`src/rtl/adc_dac_test_sequencer.sv`:
```
// rtl/adc_dac_test_sequencer.sv - ADC/DAC bring-up sequencer: driver reset pulse, DAC routing, LED and min/max tracking
//
// Ports:
//   clk_in        system clock
//   rst_in        synchronous active-high reset
//   adc_in        N_CH packed ADC samples, channel k at [k*W +: W]
//   auto_en_in    enable periodic auto-reset
//   trig_in       single-cycle manual reset request (honoured in RUN only)
//   sel0_in       channel routed to DAC0, also drives LEDs and min/max
//   sel1_in       channel routed to DAC1
//   mode0_in      DAC0 mode: 0 copy, 1 invert, 2 ramp, 3 hold
//   mode1_in      DAC1 mode, same encoding
//   clr_stats_in  reload min/max to their empty values
//   rst_out       reset to the ADC/DAC drivers
//   ready_out     high while in RUN
//   dac0_out      DAC0 sample
//   dac1_out      DAC1 sample
//   led_out       inverted MSBs of channel sel0_in
//   min_out       signed minimum of channel sel0_in since clear
//   max_out       signed maximum of channel sel0_in since clear

module adc_dac_test_sequencer #(
    parameter int N_CH       = 4,
    parameter int W          = 16,
    parameter int PRESCALE   = 100,
    parameter int PERIOD     = 10000000,
    parameter int RST_LEN    = 1000000,
    parameter int SETTLE_LEN = 1000,
    parameter int LED_BITS   = 4,
    parameter int RAMP_STEP  = 8,
    localparam int SW        = (N_CH > 1) ? $clog2(N_CH) : 1
) (
    input  logic                clk_in,
    input  logic                rst_in,
    input  logic [N_CH*W-1:0]   adc_in,
    input  logic                auto_en_in,
    input  logic                trig_in,
    input  logic [SW-1:0]       sel0_in,
    input  logic [SW-1:0]       sel1_in,
    input  logic [1:0]          mode0_in,
    input  logic [1:0]          mode1_in,
    input  logic                clr_stats_in,
    output logic                rst_out,
    output logic                ready_out,
    output logic [W-1:0]        dac0_out,
    output logic [W-1:0]        dac1_out,
    output logic [LED_BITS-1:0] led_out,
    output logic [W-1:0]        min_out,
    output logic [W-1:0]        max_out
);

    localparam int PW      = (PRESCALE > 1) ? $clog2(PRESCALE) : 1;
    localparam int RUN_LEN = PERIOD - RST_LEN - SETTLE_LEN;

    localparam logic [W-1:0] MID    = {1'b1, {(W-1){1'b0}}};
    localparam logic [W-1:0] POSMAX = {1'b0, {(W-1){1'b1}}};
    localparam logic [W-1:0] STEP   = W'(RAMP_STEP);

    localparam logic [1:0] M_COPY   = 2'd0;
    localparam logic [1:0] M_INVERT = 2'd1;
    localparam logic [1:0] M_RAMP   = 2'd2;

    typedef enum logic [1:0] {
        S_RST_HOLD = 2'd0,
        S_SETTLE   = 2'd1,
        S_RUN      = 2'd2
    } state_t;

    state_t         state;
    logic [PW-1:0]  presc;
    logic [31:0]    tick_cnt;
    logic           tick;
    logic           run;
    logic [W-1:0]   ch0_s;
    logic [W-1:0]   ch1_s;
    logic [W-1:0]   ramp0;
    logic [W-1:0]   ramp1;

    assign tick = (presc == PW'(PRESCALE - 1));
    assign run  = (state == S_RUN);

    // Channel mux; any select value without a matching channel falls back to channel 0.
    always_comb begin
        ch0_s = adc_in[W-1:0];
        ch1_s = adc_in[W-1:0];
        for (int k = 0; k < N_CH; k++) begin
            if (sel0_in == SW'(k)) ch0_s = adc_in[k*W +: W];
            if (sel1_in == SW'(k)) ch1_s = adc_in[k*W +: W];
        end
    end

    function automatic logic [W-1:0] route(input logic [1:0] mode, input logic [W-1:0] ch,
                                           input logic [W-1:0] ramp, input logic [W-1:0] cur);
        case (mode)
            M_COPY:   route = ch;
            M_INVERT: route = ~ch;
            M_RAMP:   route = ramp;
            default:  route = cur;
        endcase
    endfunction

    // Sequencer: prescaler, tick counter and the reset/settle/run state machine.
    always_ff @(posedge clk_in) begin
        if (rst_in) begin
            state     <= S_RST_HOLD;
            presc     <= '0;
            tick_cnt  <= '0;
            rst_out   <= 1'b1;
            ready_out <= 1'b0;
        end else begin
            presc <= tick ? '0 : presc + 1'b1;
            case (state)
                S_RST_HOLD: begin
                    if (tick) begin
                        if (tick_cnt >= 32'(RST_LEN - 1)) begin
                            state    <= S_SETTLE;
                            rst_out  <= 1'b0;
                            tick_cnt <= '0;
                        end else begin
                            tick_cnt <= tick_cnt + 32'd1;
                        end
                    end
                end
                S_SETTLE: begin
                    if (tick) begin
                        if (tick_cnt >= 32'(SETTLE_LEN - 1)) begin
                            state     <= S_RUN;
                            ready_out <= 1'b1;
                            tick_cnt  <= '0;
                        end else begin
                            tick_cnt <= tick_cnt + 32'd1;
                        end
                    end
                end
                S_RUN: begin
                    // A manual trigger and an auto-expiry in the same cycle collapse into one restart.
                    if (trig_in || (tick && auto_en_in && tick_cnt >= 32'(RUN_LEN - 1))) begin
                        state     <= S_RST_HOLD;
                        rst_out   <= 1'b1;
                        ready_out <= 1'b0;
                        tick_cnt  <= '0;
                    end else if (tick && tick_cnt < 32'(RUN_LEN - 1)) begin
                        // Saturates at the expiry value so enabling auto-reset later restarts on the next tick.
                        tick_cnt <= tick_cnt + 32'd1;
                    end
                end
                default: begin
                    state     <= S_RST_HOLD;
                    rst_out   <= 1'b1;
                    ready_out <= 1'b0;
                    tick_cnt  <= '0;
                end
            endcase
        end
    end

    // DAC routing. A ramp register sits at midscale whenever its output is not ramping in RUN,
    // so entering ramp mode always starts the sequence at midscale.
    always_ff @(posedge clk_in) begin
        if (rst_in) begin
            dac0_out <= '0;
            dac1_out <= '0;
            ramp0    <= MID;
            ramp1    <= MID;
        end else begin
            ramp0 <= (run && mode0_in == M_RAMP) ? ramp0 + STEP : MID;
            ramp1 <= (run && mode1_in == M_RAMP) ? ramp1 + STEP : MID;
            if (run) begin
                dac0_out <= route(mode0_in, ch0_s, ramp0, dac0_out);
                dac1_out <= route(mode1_in, ch1_s, ramp1, dac1_out);
            end else begin
                dac0_out <= '0;
                dac1_out <= '0;
            end
        end
    end

    // LEDs follow the sel0 channel in every state; min/max only track while in RUN.
    always_ff @(posedge clk_in) begin
        if (rst_in) begin
            led_out <= '1;
            min_out <= POSMAX;
            max_out <= MID;
        end else begin
            led_out <= ~ch0_s[W-1 -: LED_BITS];
            if (clr_stats_in) begin
                min_out <= POSMAX;
                max_out <= MID;
            end else if (run) begin
                if ($signed(ch0_s) < $signed(min_out)) min_out <= ch0_s;
                if ($signed(ch0_s) > $signed(max_out)) max_out <= ch0_s;
            end
        end
    end

endmodule

```
`config.mk`:
```
export PLATFORM = ihp-sg13g2
export DESIGN_NAME = adc_dac_test_sequencer
export DESIGN_NICKNAME = d
export VERILOG_FILES = /design/src/rtl/adc_dac_test_sequencer.sv
export SDC_FILE = /design/constraint.sdc
export NUM_CORES = 1
export LEC_CHECK = 0
export BUFFER_PORTS_ARGS = -buffer_cell sg13g2_buf_2
export CAP_MARGIN = 20
export CORE_UTILIZATION = 45
export CTS_CLUSTER_DIAMETER = 60
export DETAILED_ROUTE_END_ITERATION = 16
export GPL_TIMING_DRIVEN = 0
export PLACE_DENSITY = 0.69
export SLEW_MARGIN = 5
export SYNTH_ARGS = -nofsm -noshare
export SYNTH_HDL_FRONTEND = slang
export SYNTH_SLANG_ARGS = --single-unit
export TNS_END_PERCENT = 10
```
`constraint.sdc`:
```
create_clock -name clk_in -period 1.9 [get_ports clk_in]
set_input_delay 0.38 -clock clk_in [delete_from_list [all_inputs] [get_ports clk_in]]
set_output_delay 0.38 -clock clk_in [all_outputs]
set_load 0.05 [all_outputs]
```
# Word level (Yosys, flattened, before mapping)
# Index checks and enable logic that the tools add are counted.
dict set report op_classes {
  addsub 4
  order_cmp 6
  n_eq_ne 19
  mux 29
  bitwise_logic 8
  reduce_logical 22
}
# operator count
set op_table {}
lappend op_table {{two-way mux 32 bit} 6}
lappend op_table {{two-way mux 16 bit} 6}
lappend op_table {{case mux 16 bit (3 select lines)} 2}
lappend op_table {{case mux 32 bit (3 select lines)} 1}
lappend op_table {{adder 16 x 4 -> 16 bit (second input constant)} 2}
lappend op_table {{adder 32 x 1 -> 32 bit (second input constant)} 1}
lappend op_table {{greater-or-equal comparator 32 x 10 -> 1 bit (second input constant)} 1}
lappend op_table {{greater-or-equal comparator 32 x 20 -> 1 bit (second input constant)} 1}
lappend op_table {{greater-or-equal comparator 32 x 24 -> 1 bit (second input constant)} 1}
lappend op_table {{< comparator 32 x 24 -> 1 bit (second input constant)} 1}
lappend op_table {{NOT 16 bit} 2}
lappend op_table {{> comparator 16 bit} 1}
lappend op_table {{< comparator 16 bit} 1}
lappend op_table {{== test 2 bit (second input constant)} 7}
lappend op_table {{== test 2 x 1 -> 1 bit (second input constant)} 5}
lappend op_table {{two-way mux 2 bit} 5}
lappend op_table {{OR reduction 2 bit} 5}
lappend op_table {{!= test 2 bit (second input constant)} 4}
lappend op_table {{AND reduction 4 bit} 2}
lappend op_table {{adder 7 x 1 -> 7 bit (second input constant)} 1}
lappend op_table {{== test 7 bit (second input constant)} 1}
lappend op_table {{zero test 2 bit} 3}
lappend op_table {{two-way mux 1 bit} 6}
lappend op_table {{case mux 1 bit (3 select lines)} 2}
lappend op_table {{11 further kinds} 21}
dict set report word_totals {
  reg_bits 143
  in_bits 77
  output_inout_bits 70
  elab_cells 100
}

# Depth between registers and ports, before layout
# Gate-level depths: netlist (run 1).
dict set report logic_depth {
  word_depth 6
  ltp_mapped 14
  ltp_nobuf 9
}

# Worst setup path after synthesis (run 1)
# Ideal clock, no wire load.
dict set report synth_path {
  path_type {input to register}
  from {in sel0_in[1]}
  to {reg min_out[8]}
  setup_ns 0.135
  t_arrival_ns 1.840
  required_ns 1.765
  path_slack_ns -0.075
  cell_stages 13
  n_path_buf 5
  cell_sequence {buf_8 -> buf_16 -> mux4_1 -> buf_8 -> nor2b_1 -> nor4_2 -> o21ai_1 -> a221oi_1 -> or3_1 -> buf_8 -> buf_8 -> a21oi_1 -> nor4_2}
}
dict set report synth_via {
  elab_chain_len 6
  word_cells_on_any_way 8
  classes_between {order compare: 1; eq/ne: 3; mux: 3; reduce/logical: 1}
}
# element line_no
set synth_lines {}
lappend synth_lines {{start, declared} 38} ;# input logic [SW-1:0] sel0_in,
lappend synth_lines {{== test 2 x 1 -> 1 bit} 87} ;# if (sel0_in == SW'(k)) ch0_s = adc_in[k*W +: W];
lappend synth_lines {{two-way mux 16 bit (2 in series)} 87}
lappend synth_lines {{two-way mux 16 bit *} 87}
lappend synth_lines {{< comparator 16 bit} 190} ;# if ($signed(ch0_s) < $signed(min_out)) min_out <= ch0_s;
lappend synth_lines {{AND reduction 2 bit (no line)} --}
lappend synth_lines {{end signal, assigned} 190}
lappend synth_lines {{end, declared} 48} ;# output logic [W-1:0] min_out,
# Mark *: on every way between the ends. The rest lies on a longest branch, timed or not.
# A chain may end at the register's enable or synchronous reset.

# Worst setup path after layout (run 1)
dict set report layout_path {
  from {in sel0_in[1]}
  to {reg min_out[5]}
}
# The elaborated chain is that of the path after synthesis.

==> metrics.md, run 1 <==
| Metric | Value |
|---|---|
| Status | finished, violations left |
| Failing checks | fanout limit, setup timing |
| Final Core Density | 60.4% |
| Max-slew headroom | between 80% and 90% |
| Initial Utilization | 46.3% |
| FP Rows | a little under 50 |
| RePlAce Congestion | 0.584 |
| Top sig layer | Metal5 |
| Final Critical Period | ~2 ns |
| Crit Path Class | input port to flip-flop |
| First-pass GRT wire length | 59600 um |
| Placed inst area | 18900 um2 |
| Worst path required time | 2.12 ns |
| DRC viols | 0 |
| Unrepaired setup endpoints after global routing | yes |
| Total wire length | 40000 um |
| Routed WL per cell | 28.4 um |
| Startpoint Class | input port |
| Final period util | 105% |
| GR Util All Layers | 10.3% |
| Hold Crit Class | flip-flop to flip-flop |
| Final nets | 1478 |
| Clk sinks | around 140 |
| Layout cell share with drive strength beyond 1 | between 20% and 30% |
| Remaining Overflow, GRT | 0 |
| Dpl hpwl | between 30000 and 40000 um |
| Synth top cells by count | nor2_1 (157), dfrbpq_1 (137), o21ai_1 (67) |
| Detailed-routing wirelength on Metal2 | between 20000 and 25000 um |
| CTS H-tree lvls | 5 |
| Final Non-Filler Cells | 1408 |
| Setup violators final | 23 |
| Hold Slack | roughly 0.28 ns |
| Core ar. | 35100 um2 |
| Initial antenna violation count | 0 |
| Vias in the first global route | 8495 |
| Synth warnings | 1 |
| PnR worst setup slack | -0.0928 ns |
| Power density over the cells | 384 nW/um2 |
| Port bufs | between 100 and 150 |
| Post-synthesis cell type count | 37 |
| Post-DR vias/cell | 5.96 |
| Post-synth top flop | dfrbpq_1 |
| Top cells by area, synth | dfrbpq_1 (41%), mux4_1 (7.3%), nor2_1 (7.0%), xnor2_1 (4.7%), o21ai_1 (3.7%) |
| Crit path DAT | about 2.2 ns |
| Clock Skew | 0.00933 ns |
| Syn_area_per_cell | ~16 um2 |
| Synth top area share | 41.3% |
| Worst Setup End Kind | flip-flop |
| Mapped Area | roughly 16000 um2 |
| Crit-path max FO | 8 |
| TritonRoute pass-1 iters | 5 |
| CTS clock-pin slew for the worst setup and hold paths | 0.02 ns |
| Pins Over Slew Limit | 0 |
| CTS tree | built |
| ANT cells | 0 |
| Final hold vios | 0 |
| CTS max path bufs | 3 |
| Most frequent cell after synthesis | nor2_1 |
| #FFs+latches synth | 137 |
| Static Leak | 1.02 uW |
| WHS Path Cells | 1 |
| Clk Latency, worst-skew pair | 0.37 ns |
| Seq/Total Area, Yosys | 41.3% |
| Yosys top cell by area | dfrbpq_1 |
| VDD IR-drop max | 5.44 mV |
| # Max-Cap Violations | 0 |
| Pins over their fanout limit | 1 |
| Worst Setup SP | sel0_in[1] |
| Largest net degree at the start of global routing | 17 |
| Top-Level Pins | 147 |
| Post-Syn Instances | 1002 |
| Hold path start | presc[0] |
| Worst-Margin Slew | roughly 0.48 ns |
| Pwr Total | 8150 uW |
| Chip height | between 200 and 250 um |
| Fillers | between 1500 and 2000 |
| Routed wl Metal3 | 17300 um |
| Dpl cells | around 1300 |
| Design area | 21200 um2 |
| Worst R2R Start | min_out[10] |
| DR WL Metal4 | between 2000 and 2500 um |
| Reg2reg path depth | 12 |
| DR vias | 8395 |
| Post-route ant nets | 0 |
| Die Width | 225 um |
| 1st-iter DRT viols | 508 |
| Root buffer cell | buf_8 |
| DIE AREA | 50700 um2 |
| Area growth, synth to finish | 30.4% |
| N_taps | 0 |
| Maximum clock frequency | ~500 MHz |
| Num CTS Buffers | 49 |
-- cells by family after synthesis --
kind of cell	Yosys count	share of synthesized area [%]
simple gates	479	27.3
compound gates	140	8.53
flops	137	41.3
buf+inv	119	6.76
xor+xnor	78	6.96
mux	48	9.16
other cells	1	0.0446
-- final timing paths --
check	end	slack [ns]
max reg2reg	min_out[5]	0.01
min	presc[0]	0.28
min reg2reg	presc[0]	0.28
max	min_out[5]	-0.09
-- report_power, final --
| part | total [uW] | switching, uW | internal (uW) |
|---|---|---|---|
| clock network | 3580 | 1080 | 2510 |
| registers | 3860 | 3.69 | 3860 |
| logic | 708 | 386 | 322 |
| total | 8150 | 1470 | 6680 |
-- layer usage --
layer | global-route usage (%) | vias to the layer above
Metal5 | 0 | -
Metal4 | 0.527 | 4
Metal3 | 16.2 | 282
Metal2 | 25.5 | 3821
Metal1 | - | 4288
-- cells in the final DEF, fill, tap and decap left out, types with 7 or more instances in the layout --
cell type / n
nor2_1: 157
buf_2: 152
dfrbpq_1: 137
tiehi: 137
buf_1: 105
o21ai_1: 67
nand2_1: 63
xnor2_1: 53
buf_8: 49
nand3_1: 44
inv_1: 41
and2_1: 35
nor3_1: 34
a21oi_1: 33
mux4_1: 31
nor4_2: 31
xor2_1: 25
buf_16: 24
nand2b_1: 24
buf_4: 17
mux2_1: 17
nand4_1: 16
nor4_1: 16
nand3b_1: 14
nor2b_1: 14
a21oi_2: 13
a21o_1: 13
a221oi_1: 11
or2_1: 7
-- repair_timing --
item | 4_1_cts | 5_1_grt
setup endpoints to repair | 31 | 59
resized for setup | 46 | 30
setup buffers | 12 | 8
hold buffers | 0 | 0
pin swaps | 23 | 40
endpoints found under the hold margin | 0 | 0
-- stage by stage --
step	setup TNS [ns]	worst slack, ns
after floorplan	-0.971	-0.0661
after global placement	-10.89	-0.435
after detailed placement	-35.24	-1.26
after CTS	-0.385	-0.0633
after global routing	-2.93	-0.150
final	-0.845	-0.0928
-- registers in the layout (all words and copies together) (netlist names) --
register and cells:
presc 7, led_out 4, dac0_out 16, dac1_out 16, max_out 16, min_out 16, ramp0 13, tick_cnt 32
rst_out 1, state 2, ramp1 13, ready_out 1
-- worst max-delay path, cell delays in order --
cell and delay [ns]:
buf_16 0.05, buf_16 0.06, buf_16 0.08, mux4_1 0.31
buf_8 0.12, nor2b_2 0.08, nor4_2 0.15, o21ai_1 0.10
a221oi_1 0.24, or3_1 0.16, buf_8 0.09, buf_16 0.07
buf_16 0.07, a21oi_2 0.06, nor4_2 0.17
-- area by class of cell --
cell class                 instances  area (um2)  share of cell area, %
multi-input combinational        745        8640                   40.7
sequential                       137        6710                   31.6
timing repair buffer             212        2140                   10.1
clock buffer                      49        1500                   7.09
tie                              137         994                   4.69
buffer                            86         992                   4.68
inverter                          33         181                  0.855
clock inverter                     9        49.0                  0.231
No activity file was read; power rests on OpenSTA's default activity.
==> inputs of run 2 (changes only) <==
- CELL_PAD_IN_SITES_DETAIL_PLACEMENT: unset -> 0
- CELL_PAD_IN_SITES_GLOBAL_PLACEMENT: unset -> 1
- CORE_UTILIZATION: 45 -> 42
- CTS_CLUSTER_SIZE: unset -> 7
- HOLD_SLACK_MARGIN: unset -> 0.06
- PLACE_DENSITY: 0.69 -> unset
- PLACE_DENSITY_LB_ADDON: unset -> 0.1
==> run 2 against run 1 <==
Effect of this change: the flow still finishes with violations (fanout limit, setup timing); maximum frequency shrank 1.7%; sequential cell count is the same; wire length increased by 0.60%; non-clock buffer count grew 10; count of clock-buffer cells in the layout unchanged; global-route usage is 0.41 points lower; hold slack worse by 0.0020 ns.
==> metrics.md, run 2 (synthesized netlist as in run 1, its figures left out) <==
| Metric | Value |
|---|---|
| Most common cell after layout, fill and taps aside | nor2_1 |
| ANT cells | 0 (unchanged) |
| VDD IR-drop max | 7.49 mV (+38%) |
| Max stage delay cell, worst path | mux4_1 |
| 1st-iter DRT viols | 496 (-2.4%) |
| Final period util | 107% (+1.8 points) |
| # Max-Cap Violations | 0 (unchanged) |
| Hold Crit Class | flip-flop to flip-flop |
| Status | finished, violations left |
| Initial antenna violation count | 0 (unchanged) |
| Core ar. | 37800 um2 (+7.8%) |
| Crit Path Class | input port to flip-flop |
| TritonRoute pass-1 iters | 4 (-1) |
| Placed inst area | 18900 um2 (unchanged) |
| Clk Latency, worst-skew pair | 0.38 ns (about the same) |
| Die Width | 232 um (+3.0%) |
| Buffers & Inverters on Critical Path | 7 (unchanged) |
| FP Rows | 51 (+4.1%) |
| Largest reg by FF count | tick_cnt |
| Final Core Density | 56.1% (-4.3 points) |
| Crit path DAT | 2.25 ns (+0.04 ns) |
| DIE AREA | 53700 um2 (+6.0%) |
| Final Critical Period | 2.03 ns (+0.0338 ns) |
| DR WL Metal4 | 1520 um (-30%) |
| Clock Skew | 0.0199 ns (+0.0106 ns) |
| Pwr Total | 8170 uW (+0.19%) |
| Max reg flops | 32 (unchanged) |
| Dpl hpwl | 31800 um (+1.3%) |
| Detailed-routing wirelength on Metal2 | 21400 um (+4.2%) |
| Startpoint Class | input port |
| Failing checks | fanout limit, setup timing |
| Hold_buf cts | 0 (unchanged) |
| Design area | 21200 um2 (about the same) |
| Final nets | 1488 (+0.68%) |
| Crit-path max FO | 8 (unchanged) |
| Pins Over Slew Limit | 0 (unchanged) |
| Pre-CTS WS | -1.27 ns (-0.00476 ns) |
| Clk sinks | 137 (unchanged) |
| Unrepaired setup endpoints after global routing | yes |
| Worst path cell trace | buf_16, buf_16, buf_16, mux4_1, buf_1, nor2b_1, nor4_2, nand4_1, a21oi_2, a221oi_1, buf_1, nor3_2, buf_8, buf_16, nor4_2, nor4_2 |
| CTS H-tree lvls | 5 (unchanged) |
| Routed WL per cell | 28.4 um (-0.11%) |
| Most common cell type on the critical path | buf_16 |
| Num CTS Buffers | 49 (unchanged) |
| N_taps | 0 (unchanged) |
| GR Util All Layers | 9.87% (-0.41 points) |
| Remaining Overflow, GRT | 0 (unchanged) |
| Vias in the first global route | 8631 (+1.6%) |
| Final setup TNS | -2.01 ns (-1.17 ns) |
| Root buffer cell | buf_8 |
| Post-route ant nets | 0 (unchanged) |
| Max-slew headroom | 83.8% (+2.8 points) |
| Worst-Margin Slew | 0.407 ns (-0.0714 ns) |
| PnR worst setup slack | -0.127 ns (-0.0338 ns) |
| Area growth, synth to finish | 30.5% (about the same) |
| Area occupied by multi-input gates | 8610 um2 (-0.34%) |
| Power density over the cells | 385 nW/um2 (+0.13%) |
| Static Leak | 1.17 uW (+16%) |
| Total wire length | 40300 um (+0.60%) |
| DR vias | 8246 (-1.8%) |
| Top-Level Pins | 147 (unchanged) |
| RePlAce Congestion | 0.517 (-11%) |
| Fillers | 2089 (+16%) |
| Maximum clock frequency | 493 MHz (-1.7%) |
| Chip height | 232 um (+3.0%) |
| Area taken by flip-flops and latches | 6710 um2 (unchanged) |
| Layout cell share with drive strength beyond 1 | 20.6% (-0.64 points) |
| Most frequent cells in the layout | nor2_1 (156), buf_2 (151), dfrbpq_1 (137), tiehi (137), buf_1 (117) |
| First-pass GRT wire length | 60600 um (+1.6%) |
| Final hold vios | 0 (unchanged) |
| Critical path's largest stage delay | 0.26 ns (-0.05 ns) |
| CTS max path bufs | 3 (unchanged) |
| Worst path required time | 2.13 ns (about the same) |
| Largest net degree at the start of global routing | 17 (unchanged) |
| Pins over their fanout limit | 1 (unchanged) |
| CTS clock-pin slew for the worst setup and hold paths | 0.03 ns (about the same) |
| Crit-path leading delay family | simple AND/OR/NAND/NOR gates |
| Initial Utilization | 43.0% (-3.3 points) |
| Setup violators final | 28 (+22%) |
| Routed wl Metal3 | 17400 um (+0.45%) |
| Worst Setup End Kind | flip-flop |
| Port bufs | 138 (unchanged) |
| DRC viols | 0 (unchanged) |
| Post-DR vias/cell | 5.82 (-2.5%) |
| CTS tree | built |
## run 2: what timing repair did
| item | CTS | global route |
|---|---|---|
| setup endpoints to repair | 34 | 58 |
| setup buffers | 17 | 13 |
| pin swaps | 32 | 24 |
| resized for setup | 50 | 20 |
## run 2: layout make-up
type	count	area share, %
clock inverter	9	0.231
tie	137	4.68
buffer	86	4.72
inverter	33	0.855
multi-input combinational	745	40.6
clock buffer	49	7.09
timing repair buffer	222	10.2
sequential	137	31.6
## run 2: per-stage QoR
stage	std cells	hold slack (ns)
after floorplan	1138	0.256
after global placement	1276	0.267
after detailed placement	1330	0.269
after CTS	1405	0.276
after global routing	1418	0.279
final	1418	0.275
## run 2: worst paths after layout
check              startpoint      endpoint  slack [ns]  depth (start not counted)
setup / recovery   sel0_in[1]    min_out[8]       -0.13                         16
hold / removal       presc[0]      presc[0]        0.27                          1
setup reg to reg  tick_cnt[6]  tick_cnt[17]        0.13                         12
hold reg to reg      presc[0]      presc[0]        0.27                          1
## run 2: routing by layer
metal   up-vias  global-route usage (%)  part of all wire, %
Metal4        0                   0.373                  3.8
Metal1     4305                       -                    -
Metal3      185                    15.4                   43
Metal2     3756                    24.8                   53
Metal5        -                       0                    0
## run 2: worst register-to-register path, stage delays in order (launching register included)
cell and delay (ns):
dfrbpq_1 0.20, and2_1 0.09, buf_1 0.10, nor4_1 0.14, a21oi_1 0.11, o21ai_1 0.16, a221oi_1 0.15, nor3_1 0.12
buf_2 0.13, buf_4 0.12, and4_1 0.16, xor2_1 0.10, and2_1 0.09
## run 2: report_power, final
part	switching, uW	internal [uW]
combinational	385	322
clock	1090	2510
sequential	4.31	3860
total	1480	6690
